## src/rtl/turbo_codec_scheduler_if.sv

```systemverilog
// ---------------------------------------------------------------------------
// turbo_codec_scheduler_if : request, core-pin and response bundle for the scheduler
// Revision 1.0
// ---------------------------------------------------------------------------
`default_nettype none

interface turbo_codec_scheduler_if #(
  parameter int BLOCK_BITS = 8
);
  logic                  enc_valid;
  logic [BLOCK_BITS-1:0] enc_data;
  logic                  enc_ready;
  logic                  dec_valid;
  logic [2:0]            dec_sym;
  logic                  dec_ready;
  logic                  cdc_mode;
  logic                  cdc_start;
  logic                  cdc_bit;
  logic [2:0]            cdc_sym;
  logic                  cdc_valid;
  logic [2:0]            cdc_enc_out;
  logic                  cdc_dec_out;
  logic                  rsp_valid;
  logic                  rsp_ready;
  logic                  rsp_is_enc;
  logic [2:0]            rsp_data;
  logic                  rsp_timeout;
  logic                  busy;

  modport master (
    input  enc_valid, enc_data, dec_valid, dec_sym,
    input  cdc_valid, cdc_enc_out, cdc_dec_out, rsp_ready,
    output enc_ready, dec_ready, cdc_mode, cdc_start, cdc_bit, cdc_sym,
    output rsp_valid, rsp_is_enc, rsp_data, rsp_timeout, busy
  );

  modport slave (
    output enc_valid, enc_data, dec_valid, dec_sym,
    output cdc_valid, cdc_enc_out, cdc_dec_out, rsp_ready,
    input  enc_ready, dec_ready, cdc_mode, cdc_start, cdc_bit, cdc_sym,
    input  rsp_valid, rsp_is_enc, rsp_data, rsp_timeout, busy
  );
endinterface

`default_nettype wire

```

## src/rtl/turbo_codec_scheduler.sv

```systemverilog
// ---------------------------------------------------------------------------
// turbo_codec_scheduler : round-robin sharing of one turbo core between encode/decode clients
// Revision 1.0
// ---------------------------------------------------------------------------
`default_nettype none

module turbo_codec_scheduler #(
  parameter int BLOCK_BITS = 8,
  parameter int TIMEOUT    = 31,
  parameter int TO_W       = 5
) (
  input  wire logic                clk,
  input  wire logic                reset,
  turbo_codec_scheduler_if.master  bus_io
);

  localparam int   IDX_W  = (BLOCK_BITS > 1) ? $clog2(BLOCK_BITS) : 1;
  localparam logic RR_ENC = 1'b1;
  localparam logic RR_DEC = 1'b0;

  typedef enum logic [2:0] {
    S_IDLE      = 3'd0,
    S_ENC_LOAD  = 3'd1,
    S_DEC_ISSUE = 3'd2,
    S_WAIT      = 3'd3,
    S_RESP      = 3'd4
  } state_t;

  state_t                state_q;
  logic                  rr_last_q;
  logic [BLOCK_BITS-1:0] data_q;
  logic [IDX_W-1:0]      idx_q;
  logic [TO_W-1:0]       wd_q;
  logic                  mode_q;
  logic                  start_q;
  logic                  bit_q;
  logic [2:0]            sym_q;
  logic                  rsp_valid_q;
  logic                  rsp_is_enc_q;
  logic [2:0]            rsp_data_q;
  logic                  rsp_timeout_q;
  logic                  busy_q;

  logic                  grant_enc;
  logic                  grant_dec;

  // On a tie the requester that was not served last wins.
  always_comb begin
    grant_enc = 1'b0;
    grant_dec = 1'b0;
    if (state_q == S_IDLE) begin
      if (bus_io.enc_valid && bus_io.dec_valid) begin
        grant_enc = (rr_last_q == RR_DEC);
        grant_dec = (rr_last_q == RR_ENC);
      end else begin
        grant_enc = bus_io.enc_valid;
        grant_dec = bus_io.dec_valid;
      end
    end
  end

  assign bus_io.enc_ready   = grant_enc;
  assign bus_io.dec_ready   = grant_dec;
  assign bus_io.cdc_mode    = mode_q;
  assign bus_io.cdc_start   = start_q;
  assign bus_io.cdc_bit     = bit_q;
  assign bus_io.cdc_sym     = sym_q;
  assign bus_io.rsp_valid   = rsp_valid_q;
  assign bus_io.rsp_is_enc  = rsp_is_enc_q;
  assign bus_io.rsp_data    = rsp_data_q;
  assign bus_io.rsp_timeout = rsp_timeout_q;
  assign bus_io.busy        = busy_q;

  always_ff @(posedge clk) begin
    if (reset) begin
      state_q       <= S_IDLE;
      rr_last_q     <= RR_DEC;
      data_q        <= '0;
      idx_q         <= '0;
      wd_q          <= '0;
      mode_q        <= 1'b0;
      start_q       <= 1'b0;
      bit_q         <= 1'b0;
      sym_q         <= 3'b000;
      rsp_valid_q   <= 1'b0;
      rsp_is_enc_q  <= 1'b0;
      rsp_data_q    <= 3'b000;
      rsp_timeout_q <= 1'b0;
      busy_q        <= 1'b0;
    end else begin
      case (state_q)
        S_IDLE: begin
          // Issue-pin registers are loaded here so bit 0 is on the pins in the first load cycle.
          if (grant_enc) begin
            data_q    <= bus_io.enc_data;
            rr_last_q <= RR_ENC;
            mode_q    <= 1'b1;
            start_q   <= 1'b1;
            bit_q     <= bus_io.enc_data[0];
            idx_q     <= '0;
            busy_q    <= 1'b1;
            state_q   <= S_ENC_LOAD;
          end else if (grant_dec) begin
            rr_last_q <= RR_DEC;
            mode_q    <= 1'b0;
            start_q   <= 1'b1;
            sym_q     <= bus_io.dec_sym;
            busy_q    <= 1'b1;
            state_q   <= S_DEC_ISSUE;
          end
        end
        S_ENC_LOAD: begin
          start_q <= 1'b0;
          if (idx_q == IDX_W'(BLOCK_BITS - 1)) begin
            bit_q   <= 1'b0;
            wd_q    <= '0;
            state_q <= S_WAIT;
          end else begin
            idx_q <= idx_q + IDX_W'(1);
            bit_q <= data_q[idx_q + IDX_W'(1)];
          end
        end
        S_DEC_ISSUE: begin
          start_q <= 1'b0;
          sym_q   <= 3'b000;
          wd_q    <= '0;
          state_q <= S_WAIT;
        end
        S_WAIT: begin
          if (bus_io.cdc_valid) begin
            rsp_valid_q   <= 1'b1;
            rsp_is_enc_q  <= mode_q;
            rsp_data_q    <= mode_q ? bus_io.cdc_enc_out : {2'b00, bus_io.cdc_dec_out};
            rsp_timeout_q <= 1'b0;
            state_q       <= S_RESP;
          end else if (wd_q == TO_W'(TIMEOUT - 1)) begin
            rsp_valid_q   <= 1'b1;
            rsp_is_enc_q  <= mode_q;
            rsp_data_q    <= 3'b000;
            rsp_timeout_q <= 1'b1;
            state_q       <= S_RESP;
          end else begin
            wd_q <= wd_q + TO_W'(1);
          end
        end
        S_RESP: begin
          if (bus_io.rsp_ready) begin
            rsp_valid_q   <= 1'b0;
            rsp_is_enc_q  <= 1'b0;
            rsp_data_q    <= 3'b000;
            rsp_timeout_q <= 1'b0;
            busy_q        <= 1'b0;
            state_q       <= S_IDLE;
          end
        end
        default: begin
          state_q <= S_IDLE;
        end
      endcase
    end
  end

endmodule

`default_nettype wire

```

## src/flat_wrapper.sv

```systemverilog
// flat-port wrapper written by rule: the top's interface ports become plain ports
module turbo_codec_scheduler_flat 
#(
  parameter int BLOCK_BITS = 8,
  parameter int TIMEOUT    = 31,
  parameter int TO_W       = 5
)
  (clk, reset, bus_io_enc_valid, bus_io_enc_data, bus_io_dec_valid, bus_io_dec_sym, bus_io_cdc_valid, bus_io_cdc_enc_out, bus_io_cdc_dec_out, bus_io_rsp_ready, bus_io_enc_ready, bus_io_dec_ready, bus_io_cdc_mode, bus_io_cdc_start, bus_io_cdc_bit, bus_io_cdc_sym, bus_io_rsp_valid, bus_io_rsp_is_enc, bus_io_rsp_data, bus_io_rsp_timeout, bus_io_busy);
  turbo_codec_scheduler_if #(.BLOCK_BITS(BLOCK_BITS)) bus_io_i ();
  input  wire logic clk;
  input  wire logic reset;
  input wire logic [$bits(bus_io_i.enc_valid)-1:0] bus_io_enc_valid;
  input wire logic [$bits(bus_io_i.enc_data)-1:0] bus_io_enc_data;
  input wire logic [$bits(bus_io_i.dec_valid)-1:0] bus_io_dec_valid;
  input wire logic [$bits(bus_io_i.dec_sym)-1:0] bus_io_dec_sym;
  input wire logic [$bits(bus_io_i.cdc_valid)-1:0] bus_io_cdc_valid;
  input wire logic [$bits(bus_io_i.cdc_enc_out)-1:0] bus_io_cdc_enc_out;
  input wire logic [$bits(bus_io_i.cdc_dec_out)-1:0] bus_io_cdc_dec_out;
  input wire logic [$bits(bus_io_i.rsp_ready)-1:0] bus_io_rsp_ready;
  output wire logic [$bits(bus_io_i.enc_ready)-1:0] bus_io_enc_ready;
  output wire logic [$bits(bus_io_i.dec_ready)-1:0] bus_io_dec_ready;
  output wire logic [$bits(bus_io_i.cdc_mode)-1:0] bus_io_cdc_mode;
  output wire logic [$bits(bus_io_i.cdc_start)-1:0] bus_io_cdc_start;
  output wire logic [$bits(bus_io_i.cdc_bit)-1:0] bus_io_cdc_bit;
  output wire logic [$bits(bus_io_i.cdc_sym)-1:0] bus_io_cdc_sym;
  output wire logic [$bits(bus_io_i.rsp_valid)-1:0] bus_io_rsp_valid;
  output wire logic [$bits(bus_io_i.rsp_is_enc)-1:0] bus_io_rsp_is_enc;
  output wire logic [$bits(bus_io_i.rsp_data)-1:0] bus_io_rsp_data;
  output wire logic [$bits(bus_io_i.rsp_timeout)-1:0] bus_io_rsp_timeout;
  output wire logic [$bits(bus_io_i.busy)-1:0] bus_io_busy;
  assign bus_io_i.enc_valid = bus_io_enc_valid;
  assign bus_io_i.enc_data = bus_io_enc_data;
  assign bus_io_i.dec_valid = bus_io_dec_valid;
  assign bus_io_i.dec_sym = bus_io_dec_sym;
  assign bus_io_i.cdc_valid = bus_io_cdc_valid;
  assign bus_io_i.cdc_enc_out = bus_io_cdc_enc_out;
  assign bus_io_i.cdc_dec_out = bus_io_cdc_dec_out;
  assign bus_io_i.rsp_ready = bus_io_rsp_ready;
  assign bus_io_enc_ready = bus_io_i.enc_ready;
  assign bus_io_dec_ready = bus_io_i.dec_ready;
  assign bus_io_cdc_mode = bus_io_i.cdc_mode;
  assign bus_io_cdc_start = bus_io_i.cdc_start;
  assign bus_io_cdc_bit = bus_io_i.cdc_bit;
  assign bus_io_cdc_sym = bus_io_i.cdc_sym;
  assign bus_io_rsp_valid = bus_io_i.rsp_valid;
  assign bus_io_rsp_is_enc = bus_io_i.rsp_is_enc;
  assign bus_io_rsp_data = bus_io_i.rsp_data;
  assign bus_io_rsp_timeout = bus_io_i.rsp_timeout;
  assign bus_io_busy = bus_io_i.busy;
  turbo_codec_scheduler #(.BLOCK_BITS(BLOCK_BITS), .TIMEOUT(TIMEOUT), .TO_W(TO_W)) u_core (.clk(clk), .reset(reset), .bus_io(bus_io_i));
endmodule
```

## config.mk

```make
export PLATFORM = ihp-sg13g2
export DESIGN_NAME = turbo_codec_scheduler_flat
export DESIGN_NICKNAME = d
export VERILOG_FILES = /design/src/rtl/turbo_codec_scheduler_if.sv /design/src/rtl/turbo_codec_scheduler.sv /design/src/flat_wrapper.sv
export SDC_FILE = /design/constraint.sdc
export NUM_CORES = 1
export LEC_CHECK = 0
export ABC_CLOCK_PERIOD_IN_PS = 2200
export BUFFER_PORTS_ARGS = -buffer_cell sg13g2_buf_2
export CORE_MARGIN = 20
export CORE_UTILIZATION = 49
export CTS_BUF_LIST = sg13g2_buf_16
export DETAILED_ROUTE_END_ITERATION = 12
export PLACE_DENSITY = 0.76
export SLEW_MARGIN = 20
export SYNTH_ARGS = -nofsm -noshare
export SYNTH_HDL_FRONTEND = slang
export SYNTH_SLANG_ARGS = --single-unit
```

## constraint.sdc

```tcl
create_clock -name clk -period 2.2 [get_ports clk]
set_input_delay 0.11 -clock clk [delete_from_list [all_inputs] [get_ports clk]]
set_output_delay 0.11 -clock clk [all_outputs]
set_load 0.02 [all_outputs]
```

Word level (Yosys, flattened, before mapping)
Cells that the tools add are included.
{"block": "word_totals", "word_cells": 98, "out_inout_bits": 15, "in_bits": 21, "mem_count": 0, "reg_bits": 32, "latch_bits": 0, "ram_bits": 0, "mem_bits_ro": 0}
{"block": "classes", "reduce_logical": 20, "magnitude_cmp": 1, "n_shift": 0, "n_mux": 45, "n_div": 0, "n_addsub": 2, "bitwise_logic": 1, "n_mul": 0, "eq_ne": 16}
{"cell": "$mux 3", "n": 13}
{"cell": "$pmux 3 s2", "n": 3}
{"cell": "$mux 1", "n": 17}
{"cell": "$mux 5", "n": 3}
{"cell": "$pmux 3 s5", "n": 1}
{"cell": "$pmux 5 s3", "n": 1}
{"cell": "$ne 2x2->1 const B", "n": 7}
{"cell": "$pmux 1 s2", "n": 6}
{"cell": "$reduce_and 3->1", "n": 4}
{"cell": "$reduce_bool 2->1", "n": 6}
{"cell": "$reduce_and 2->1", "n": 4}
{"cell": "$reduce_and 4->1", "n": 2}
{"cell": "$eq 3x2->1 const B", "n": 2}
{"cell": "$eq 3x3->1 const B", "n": 2}
{"cell": "$add 5x1->5 const B", "n": 1}
{"cell": "$eq 5x5->1 const B", "n": 1}
{"cell": "$lt 3x4->1 const B", "n": 1}
{"cell": "$add 3x1->3 const B", "n": 1}
{"cell": "$bmux 1 s3", "n": 1}
{"cell": "$eq 3x1->1 const B", "n": 1}
{"cell": "$logic_not 3->1", "n": 1}
{"cell": "$ne 3x2->1 const B", "n": 1}
{"cell": "$ne 3x3->1 const B", "n": 1}
{"cell": "$reduce_bool 3->1", "n": 1}
{"cell": "4 further kinds", "n": 4}

Longest topological paths before layout
Gate-level depths: netlist of run 1.
{"block": "logic_depth", "depth_word": 6, "mapped_depth": 6}

Least setup slack after synthesis of run 1
OpenSTA, ideal clock, no wires.
{"block": "synth_path", "path_type": "reg2reg", "startpoint": "register u_core.state_q[0]", "endpoint": "register u_core.mode_q (netlist: u_core.bus_io.cdc_mode)", "t_required_ns": 2.074, "slack_ns": 1.022, "arrival_time_ns": 1.052, "n_path_buf": 1, "path_stages_with_launch": 6, "synth_period_minus_slack_ns": 1.178, "path_cell_list": "dfrbpq_1 buf_8 or2_1 nor4_1 nand2b_1 a21oi_1"}
{"block": "synth_via", "elab_chain_len": 4, "word_cells_on_any_way": 6}
{"element": "start, declared", "line": "turbo_codec_scheduler.sv:29", "rtl": "state_t state_q;"}
{"element": "start signal, assigned", "line": "turbo_codec_scheduler.sv:76", "rtl": "state_q <= S_IDLE;"}
{"element": "start signal, assigned", "line": "turbo_codec_scheduler.sv:102", "rtl": "state_q <= S_ENC_LOAD;"}
{"element": "start signal, assigned", "line": "turbo_codec_scheduler.sv:109", "rtl": "state_q <= S_DEC_ISSUE;"}
{"element": "$logic_not 3->1", "line": "turbo_codec_scheduler.sv:51", "rtl": "if (state_q == S_IDLE) begin"}
{"element": "$mux 1", "line": "turbo_codec_scheduler.sv:51"}
{"element": "via bus_io_dec_ready", "line": "flat_wrapper.sv:21", "rtl": "output wire logic [$bits(bus_io_i.dec_ready)-1:0] bus_io_dec_ready;"}
{"element": "$reduce_bool 2->1 (no line)"}
{"element": "$reduce_and 2->1 (no line)"}
{"element": "end signal, assigned", "line": "turbo_codec_scheduler.sv:81", "rtl": "mode_q <= 1'b0;"}
{"element": "end signal, assigned", "line": "turbo_codec_scheduler.sv:97", "rtl": "mode_q <= 1'b1;"}
{"element": "end signal, assigned", "line": "turbo_codec_scheduler.sv:105", "rtl": "mode_q <= 1'b0;"}
{"element": "end, declared", "line": "turbo_codec_scheduler.sv:34", "rtl": "logic mode_q;"}
The timed path passes the listed nets, and every way through them passes these cells.
A chain may end at the register's enable or synchronous reset.

Worst setup path after layout of run 1
{"block": "layout_path", "startpoint": "register u_core.state_q[0]", "endpoint": "output bus_io_enc_ready"}
{"block": "layout_via", "elab_chain_len": 2}
{"element": "$logic_not 3->1", "line": "turbo_codec_scheduler.sv:51"}
{"element": "$mux 1", "line": "turbo_codec_scheduler.sv:51"}
{"element": "end, declared", "line": "flat_wrapper.sv:20", "rtl": "output wire logic [$bits(bus_io_i.enc_ready)-1:0] bus_io_enc_ready;"}
Every way passes these cells.

==> results of run 1 <==
power by group:
group          internal [W]  switching (W)
Clock              0.000594       0.000199
Sequential         0.000808      0.0000160
Combinational     0.0000667      0.0000978
layout by cell type, fill, tap and decap left out:
cell and count:
nand2_1 22, and3_1 1, nor3_1 7, o21ai_1 16
buf_1 10, tiehi 31, mux2_1 7, nor4_1 1
and4_1 1, inv_4 1, nand3_1 12, a22oi_1 1
nor2_1 8, dfrbpq_1 31, nor2_2 2, buf_16 9
inv_1 14, nor2b_1 8, mux4_1 1, nand2b_1 5
or2_1 4, nand4_1 8, nand3b_1 3, and2_1 5
a221oi_1 3, a21o_1 3, buf_2 35, a21oi_1 29
cells by family after synthesis:
family	after synthesis	share of synthesized area
AOI/OAI and AO/OA	52	0.159
buffers and inverters	22	0.0555
DFF	31	0.484
muxes	8	0.0526
other	1	0.00231
and+or+nand+nor	87	0.247
state kept, by name, summed over array words and instances (netlist names):
register                   cells
u_core.data_q                  7
u_core.wd_q                    5
u_core.bus_io.cdc_sym          3
u_core.bus_io.rsp_data         3
u_core.idx_q                   3
u_core.state_q                 3
u_core.bus_io.busy             1
u_core.bus_io.cdc_bit          1
u_core.bus_io.cdc_mode         1
u_core.bus_io.cdc_start        1
u_core.bus_io.rsp_is_enc       1
u_core.bus_io.rsp_timeout      1
u_core.bus_io.rsp_valid        1
Yosys cell counts, types with 4 or more instances:
master / number
buf_1: 5
dfrbpq_1: 31
mux2_1: 7
nand4_1: 8
nor3_1: 7
nor2b_1: 8
nand3_1: 12
a21oi_1: 29
or2_1: 4
nand2b_1: 5
and2_1: 5
o21ai_1: 16
inv_1: 13
nor2_1: 8
nand2_1: 22
layer usage:
layer   track usage  part of all wire  vias to the layer above
Metal1            -                 -                      852
Metal2        0.158              0.54                      739
Metal3       0.0983              0.44                       28
Metal4     0.000672             0.023                        0
Metal5            0                 0                        -
layout make-up:
type                       instances  share of cell area
clock inverter                     1             0.00134
clock buffer                       9               0.100
inverter                          14              0.0201
sequential                        31               0.373
timing repair buffer              45              0.0959
tie                               31              0.0553
multi-input combinational        147               0.354
stage by stage:
stage	worst slack (ns)	hold slack, ns	cell area, um^2	cells
floorplan	1.02	0.216	3360	231
global placement	0.858	0.281	3660	268
detailed placement	0.768	0.285	3660	268
CTS	0.605	0.116	4070	278
global route	0.455	0.112	4070	278
finish	0.629	0.124	4070	278
critical path: cells and delay by family, from the launching register on:
kind,cells,cell delay (ns)
buffers and inverters,4,0.52
flip-flops,1,0.20
AND/OR/NAND/NOR,2,0.59
worst paths after layout:
check                          start                to  slack [ns]
setup reg to reg   u_core.state_q[0]  u_core.data_q[4]        0.75
hold reg to reg     u_core.data_q[1]  u_core.data_q[1]        0.30
hold / removal    bus_io_enc_data[2]  u_core.data_q[2]        0.12
setup / recovery   u_core.state_q[0]  bus_io_enc_ready        0.63
==> results.json, run 1 <==
{
  "placementRows": 20,
  "post_cts_resize_count": 0,
  "grt_overflow_total": 0,
  "cts_sinks": 31,
  "synth.yosys.seq_area_share": 0.484,
  "max_slew.worst_pin.slew_ns": 0.462,
  "drv.max_cap_violation_count": 0,
  "hold_violations": 0,
  "cp_slowest_stage_delay_ns": 0.44,
  "cts_setup_buffers": 0,
  "path_class": "register to output port",
  "gp_congestion": 0.498,
  "grt_antenna_before_repair": 0,
  "area_added_between_synthesis_and_finish_pct": 29.6,
  "yosys_register_bits": 31,
  "register_area_um2": 1520,
  "route.final.wire_length_um": 6100,
  "wl_metal3_um": 2670,
  "nets": 300,
  "status": "finished, final reports clean",
  "drtPass1Iterations": 4,
  "cp_data_required_time_ns": 2.09,
  "synth-main-ff-cell": "dfrbpq_1",
  "crit_top_cell": "buf_1",
  "first_global_vias": 1567,
  "taps": 0,
  "route.antenna.remaining_nets": 0,
  "final-setup-viol-count": 0,
  "postSynthCellCount": 201,
  "final_layout_size_suffix_gt1_frac": 0.169,
  "vias": 1619,
  "avgViaCountPerCell": 5.82,
  "detailroute.wirelength.metal4_um": 142,
  "hold_buf_count_cts": 0,
  "timing.fmax_mhz": 637,
  "vdd_ir_drop_max_mv": 2.31,
  "worstSetupStartpointType": "register",
  "number_of_unique_standard_cell_types_used_by_synthesis": 28,
  "min_path_cells": 3,
  "remaining_design_rule_violation_count": 0,
  "pwr_density_cell_nw_per_um2": 438,
  "die_y_um": 120,
  "slew_headroom": 0.816,
  "fanout_violations": 0,
  "grt.total_usage": 0.0623,
  "cts-root-to-sink-buffers": 2,
  "clock_transition_at_the_register_clock_pins_on_the_worst_setup_and_hold_paths_after_cts_ns": 0.02,
  "cp.arrival_ns": 1.46,
  "period_needed_ns": 1.57,
  "clk_latency_ns": 0.16,
  "area_of_the_die_um2": 14400,
  "top_level_ports": 36,
  "fp.coreArea_um2": 6020,
  "wl_metal2_um": 3280,
  "final_util": 0.676,
  "maxSlewViolCount": 0,
  "grt_first_pass_wirelength_um": 9630,
  "reg2regPathDepth": 7,
  "cts-htree-levels": 3,
  "fillCellCount": 307,
  "post-dp-hpwl_um": 4710,
  "io_buffer_count": 35,
  "synthesis.area_per_instance_um2": 15.6,
  "worstPathCellList": "buf_1 -> nor2_2 -> nand4_1 -> inv_4 -> buf_1 -> buf_2",
  "p_leak_nw": 145,
  "path_type_of_the_worst_min_delay_path": "primary input to register",
  "synth_top_cell_by_area": "dfrbpq_1",
  "netlist_top_cells_area": "dfrbpq_1 48%, a21oi_1 8.4%, nand2_1 5.1%, o21ai_1 4.6%, mux2_1 4.0%",
  "clock-root-buffer": "buf_16",
  "setup_total_negative_slack_ns": 0,
  "numCtsBuffers": 9,
  "netlist_area_um2": 3140,
  "floorplan.initialDensity": 0.521,
  "finClkSkew_ns": 0.00171,
  "chipWidth_um": 120,
  "setup_repair_after_global_routing_missed_its_margin": "no",
  "cpMaxStageDelayCell": "nand4_1",
  "routed_wire_length_per_instance_um": 21.9,
  "antenna_cells": 0,
  "post-layout-total-power_w": 0.00178,
  "yosys_warnings": 1,
  "path_max_fanout": 8,
  "tritoncts": "done",
  "area_occupied_by_multi_input_gates_um2": 1440,
  "final.period_utilization": 0.714,
  "netlist.area_leader.share": 0.484,
  "type_of_element_capturing_the_critical_path": "output port",
  "drt_iter0_drc": 95,
  "maximum_number_of_pins_on_one_net_before_global_route_repair": 9
}
Power figures use the tool's default switching activity.
==> run 2, diff against run 1 <==
--- a/config.mk
+++ b/config.mk
@@ -5,13 +5,13 @@
 export SDC_FILE = /design/constraint.sdc
 export NUM_CORES = 1
 export LEC_CHECK = 0
-export ABC_CLOCK_PERIOD_IN_PS = 2200
+export ABC_CLOCK_PERIOD_IN_PS = 1300
 export BUFFER_PORTS_ARGS = -buffer_cell sg13g2_buf_2
 export CORE_MARGIN = 20
 export CORE_UTILIZATION = 49
 export CTS_BUF_LIST = sg13g2_buf_16
 export DETAILED_ROUTE_END_ITERATION = 12
-export PLACE_DENSITY = 0.76
+export PLACE_DENSITY = 0.79
 export SLEW_MARGIN = 20
 export SYNTH_ARGS = -nofsm -noshare
 export SYNTH_HDL_FRONTEND = slang
==> constraint.sdc (replaced) <==
create_clock -name clk -period 1.3 [get_ports clk]
set_input_delay 0.065 -clock clk [delete_from_list [all_inputs] [get_ports clk]]
set_output_delay 0.065 -clock clk [all_outputs]
set_load 0.02 [all_outputs]
==> results.json, run 2 (synthesized netlist as in run 1, its figures left out) <==
{
  "clock_transition_at_the_register_clock_pins_on_the_worst_setup_and_hold_paths_after_cts_ns": 0.02,
  "slew_headroom": 0.889,
  "grt.total_usage": 0.0605,
  "remaining_design_rule_violation_count": 0,
  "final_layout_size_suffix_gt1_frac": 0.166,
  "status": "finished, final reports clean",
  "wl_metal2_um": 3180,
  "placementRows": 20,
  "pwr_density_cell_nw_per_um2": 736,
  "finalWorstSetupSlack_ns": 0.125,
  "top_level_ports": 36,
  "fp.coreArea_um2": 6020,
  "taps": 0,
  "drt_iter0_drc": 47,
  "drtPass1Iterations": 4,
  "detailroute.wirelength.metal4_um": 220,
  "p_leak_nw": 143,
  "cts-root-to-sink-buffers": 2,
  "grt_antenna_before_repair": 0,
  "period_needed_ns": 1.18,
  "hold_buf_count_cts": 0,
  "most_frequent_cells_in_the_layout": "35 x buf_2, 31 x dfrbpq_1, 31 x tiehi",
  "worstSetupStartpointType": "register",
  "avgViaCountPerCell": 5.67,
  "final-setup-viol-count": 0,
  "largest_reg_by_ff_count": "u_core.data_q",
  "cp.arrival_ns": 1.11,
  "cts-htree-levels": 3,
  "numCtsBuffers": 9,
  "area_added_between_synthesis_and_finish_pct": 30.7,
  "cts_sinks": 31,
  "path_max_fanout": 8,
  "tritoncts": "done",
  "max_slew.worst_pin.slew_ns": 0.278,
  "post_cts_resize_count": 0,
  "drv.max_cap_violation_count": 0,
  "reg.largest.list": "u_core.data_q x7, u_core.wd_q x5",
  "setup_total_negative_slack_ns": 0,
  "maximum_number_of_pins_on_one_net_before_global_route_repair": 9,
  "path_class": "register to output port",
  "grt_overflow_total": 0,
  "leading_cell_type_in_the_layout_fill_and_taps_excluded": "buf_2",
  "route.antenna.remaining_nets": 0,
  "hold_violations": 0,
  "routed_wire_length_per_instance_um": 21.2,
  "cp_data_required_time_ns": 1.24,
  "vias": 1604,
  "setup_repair_after_global_routing_missed_its_margin": "no",
  "clock-root-buffer": "buf_16",
  "post-dp-hpwl_um": 4740,
  "chipWidth_um": 120,
  "io_buffer_count": 35,
  "timing.fmax_mhz": 851,
  "type_of_element_capturing_the_critical_path": "output port",
  "die_y_um": 120,
  "area_of_the_die_um2": 14400,
  "clk_latency_ns": 0.16,
  "fanout_violations": 0,
  "cts_setup_buffers": 0,
  "largest_reg_flops": 7,
  "nets": 305,
  "antenna_cells": 0,
  "floorplan.initialDensity": 0.521,
  "wl_metal3_um": 2580,
  "gp_congestion": 0.491,
  "place_worst_setup_slack_ns": 0.159,
  "vdd_ir_drop_max_mv": 7.40,
  "path_type_of_the_worst_min_delay_path": "primary input to register",
  "route.top_layer_used": "Metal4",
  "grt_first_pass_wirelength_um": 9550,
  "maxSlewViolCount": 0,
  "final.period_utilization": 0.904,
  "first_global_vias": 1625,
  "finClkSkew_ns": 0.00263,
  "route.final.wire_length_um": 5990
}
-- run 2: changes by cell type in the layout (fill, tap and decap cells not counted), sizes merged --
cell,change
buf,+5
-- run 2: critical path, stage by stage (launching register included) --
cell      delay, ns
dfrbpq_1       0.21
inv_1          0.11
nand4_1        0.25
inv_4          0.06
buf_1          0.17
buf_2          0.15
-- run 2: cell type report --
type / count / area, um^2
Sequential cell: 31 / 1520
Tie cell: 31 / 225
Fill cell: 308 / 1920
Inverter: 14 / 81.6
Timing Repair Buffer: 50 / 426
Clock inverter: 1 / 5.44
Multi-Input combinational cell: 147 / 1440
Clock buffer: 9 / 408
-- run 2: path summary, 6_finish.rpt --
path	from	to	slack, ns	cells after the start
worst max-delay path	u_core.state_q[2]	bus_io_enc_ready	0.12	5
worst min-delay path	bus_io_enc_data[5]	u_core.data_q[5]	0.08	3
worst max register to register	u_core.state_q[2]	u_core.data_q[3]	0.14	6
worst min register to register	u_core.data_q[2]	u_core.data_q[2]	0.30	2
-- run 2: layer usage --
metal / GRT usage / vias to the layer above
Metal1: - / 863
Metal2: 0.155 / 696
Metal3: 0.0925 / 45
Metal4: 0.00303 / 0
Metal5: 0 / -
-- run 2: through the flow --
stage	cells	util	total power, W	hold slack [ns]	area [um^2]
finish	283	0.682	0.00302	0.0821	4110
global route	283	0.682	0.00311	0.0821	4110
CTS	283	0.682	0.00304	0.0751	4110
detailed placement	273	0.613	0.00169	0.244	3690
global placement	273	0.613	0.00168	0.236	3690
floorplan	231	-	0.00160	0.171	3360
-- run 2: power by group --
part	internal, W	total (W)	switching (W)
combinational	0.000117	0.000279	0.000163
sequential	0.00137	0.00140	0.0000327
clock	0.00100	0.00134	0.000339
==> run 3, diff against run 2 <==
--- a/config.mk
+++ b/config.mk
@@ -11,7 +11,7 @@
 export CORE_UTILIZATION = 49
 export CTS_BUF_LIST = sg13g2_buf_16
 export DETAILED_ROUTE_END_ITERATION = 12
-export PLACE_DENSITY = 0.79
+export PLACE_DENSITY = 0.83
 export SLEW_MARGIN = 20
 export SYNTH_ARGS = -nofsm -noshare
 export SYNTH_HDL_FRONTEND = slang
==> results.json, run 3 (synthesized netlist as in run 1, its figures left out) <==
{
  "grt.total_usage": 0.0646,
  "chipWidth_um": 120,
  "tritoncts": "done",
  "pwr_density_cell_nw_per_um2": 733,
  "min_path_cells": 3,
  "route.antenna.remaining_nets": 0,
  "register_area_um2": 1520,
  "fillCellCount": 298,
  "maximum_number_of_pins_on_one_net_before_global_route_repair": 9,
  "hold_violations": 0,
  "fp.coreArea_um2": 6020,
  "top_level_ports": 36,
  "timing.fmax_mhz": 869,
  "drt_iter0_drc": 146,
  "cp.arrival_ns": 1.18,
  "first_global_vias": 1680,
  "p_leak_nw": 143,
  "critical_path.top_delay_family": "simple AND/OR/NAND/NOR gates",
  "avgViaCountPerCell": 5.75,
  "die_y_um": 120,
  "wl_metal3_um": 2800,
  "slew_headroom": 0.884,
  "timing.critical_path.depth": 6,
  "largest_reg_flops": 7,
  "cts-root-to-sink-buffers": 2,
  "final.period_utilization": 0.885,
  "io_buffer_count": 35,
  "leading_cell_type_in_the_layout_fill_and_taps_excluded": "buf_2",
  "setup_total_negative_slack_ns": 0,
  "clock_transition_at_the_register_clock_pins_on_the_worst_setup_and_hold_paths_after_cts_ns": 0.02,
  "cp_data_required_time_ns": 1.32,
  "place_worst_setup_slack_ns": 0.169,
  "grt_first_pass_wirelength_um": 10100,
  "cts_sinks": 31,
  "final_layout_size_suffix_gt1_frac": 0.167,
  "floorplan.initialDensity": 0.521,
  "maxSlewViolCount": 0,
  "path_max_fanout": 8,
  "hold_buf_count_cts": 0,
  "fanout_violations": 0,
  "reg.largest.list": "u_core.data_q x7, u_core.wd_q x5",
  "detailroute.wirelength.metal4_um": 74,
  "area_of_the_die_um2": 14400,
  "final-setup-viol-count": 0,
  "post-layout-total-power_w": 0.00304,
  "finalWorstSetupSlack_ns": 0.149,
  "post-dp-hpwl_um": 4930,
  "placementRows": 20,
  "most_frequent_cells_in_the_layout": "36 x buf_2, 31 x dfrbpq_1, 31 x tiehi",
  "final_util": 0.688,
  "vias": 1657,
  "cts_setup_buffers": 0,
  "remaining_design_rule_violation_count": 0,
  "worstPathCellList": "buf_1 -> nand2_1 -> nor2_2 -> buf_1 -> nand2_1 -> a21oi_1",
  "cp_slowest_stage_delay_ns": 0.18,
  "drtPass1Iterations": 4,
  "area_added_between_synthesis_and_finish_pct": 31.9,
  "path_class": "register to register",
  "area_occupied_by_multi_input_gates_um2": 1440,
  "cts-htree-levels": 3,
  "nets": 310,
  "cp.buffers_inverters": 2,
  "antenna_cells": 0,
  "status": "finished, final reports clean",
  "finClkSkew_ns": 0.00234,
  "wl_metal2_um": 3430,
  "cpMaxStageDelayCell": "dfrbpq_1",
  "taps": 0,
  "clk_latency_ns": 0.16,
  "grt_antenna_before_repair": 0,
  "period_needed_ns": 1.15,
  "numCtsBuffers": 9,
  "grt_overflow_total": 0,
  "route.final.wire_length_um": 6300,
  "drv.max_cap_violation_count": 0,
  "max_slew.worst_pin.slew_ns": 0.292,
  "worstSetupStartpointType": "register",
  "largest_reg_by_ff_count": "u_core.data_q",
  "reg2regPathDepth": 6,
  "path_type_of_the_worst_min_delay_path": "primary input to register",
  "gp_congestion": 0.497,
  "routed_wire_length_per_instance_um": 21.9,
  "vdd_ir_drop_max_mv": 5.93,
  "type_of_element_capturing_the_critical_path": "register",
  "setup_repair_after_global_routing_missed_its_margin": "no",
  "post_cts_resize_count": 0,
  "clock-root-buffer": "buf_16"
}
## run 3: cell type report
class,instances,area share
timing repair buffer,55,0.112
sequential,31,0.366
clock buffer,9,0.0985
clock inverter,1,0.00131
multi-input combinational,147,0.348
tie,31,0.0543
inverter,14,0.0197
## run 3: path summary, 6_finish.rpt
check	start	endpoint	slack, ns
min reg2reg	u_core.data_q[5]	u_core.data_q[5]	0.30
min	bus_io_dec_sym[0]	u_core.bus_io.cdc_sym[0]	0.08
max reg2reg	u_core.state_q[1]	u_core.state_q[2]	0.15
max	u_core.state_q[1]	u_core.state_q[2]	0.15
## run 3: power by group
group / internal [W] / switching, W / total, W
sequential: 0.00137 / 0.0000263 / 0.00139
clock: 0.00100 / 0.000343 / 0.00135
combinational: 0.000121 / 0.000177 / 0.000298
total: 0.00249 / 0.000547 / 0.00304
## run 3: worst register-to-register path, stage by stage, from the launching register on
cell      delay, ns
dfrbpq_1       0.18
buf_1          0.16
nand2_1        0.17
nor2_2         0.10
buf_1          0.17
nand2_1        0.12
a21oi_1        0.10
## run 3: per-layer routing
metal / share of wire / vias up / track usage
Metal1: - / 874 / -
Metal2: 0.54 / 757 / 0.162
Metal3: 0.44 / 26 / 0.103
Metal4: 0.012 / 0 / 0
Metal5: 0 / - / 0
## run 3: stage by stage
stage / cells / instance area (um^2) / hold WS, ns
finish: 288 / 4140 / 0.0799
global route: 288 / 4140 / 0.0839
CTS: 288 / 4140 / 0.0707
detailed placement: 278 / 3730 / 0.241
global placement: 278 / 3730 / 0.236
floorplan: 231 / 3360 / 0.171
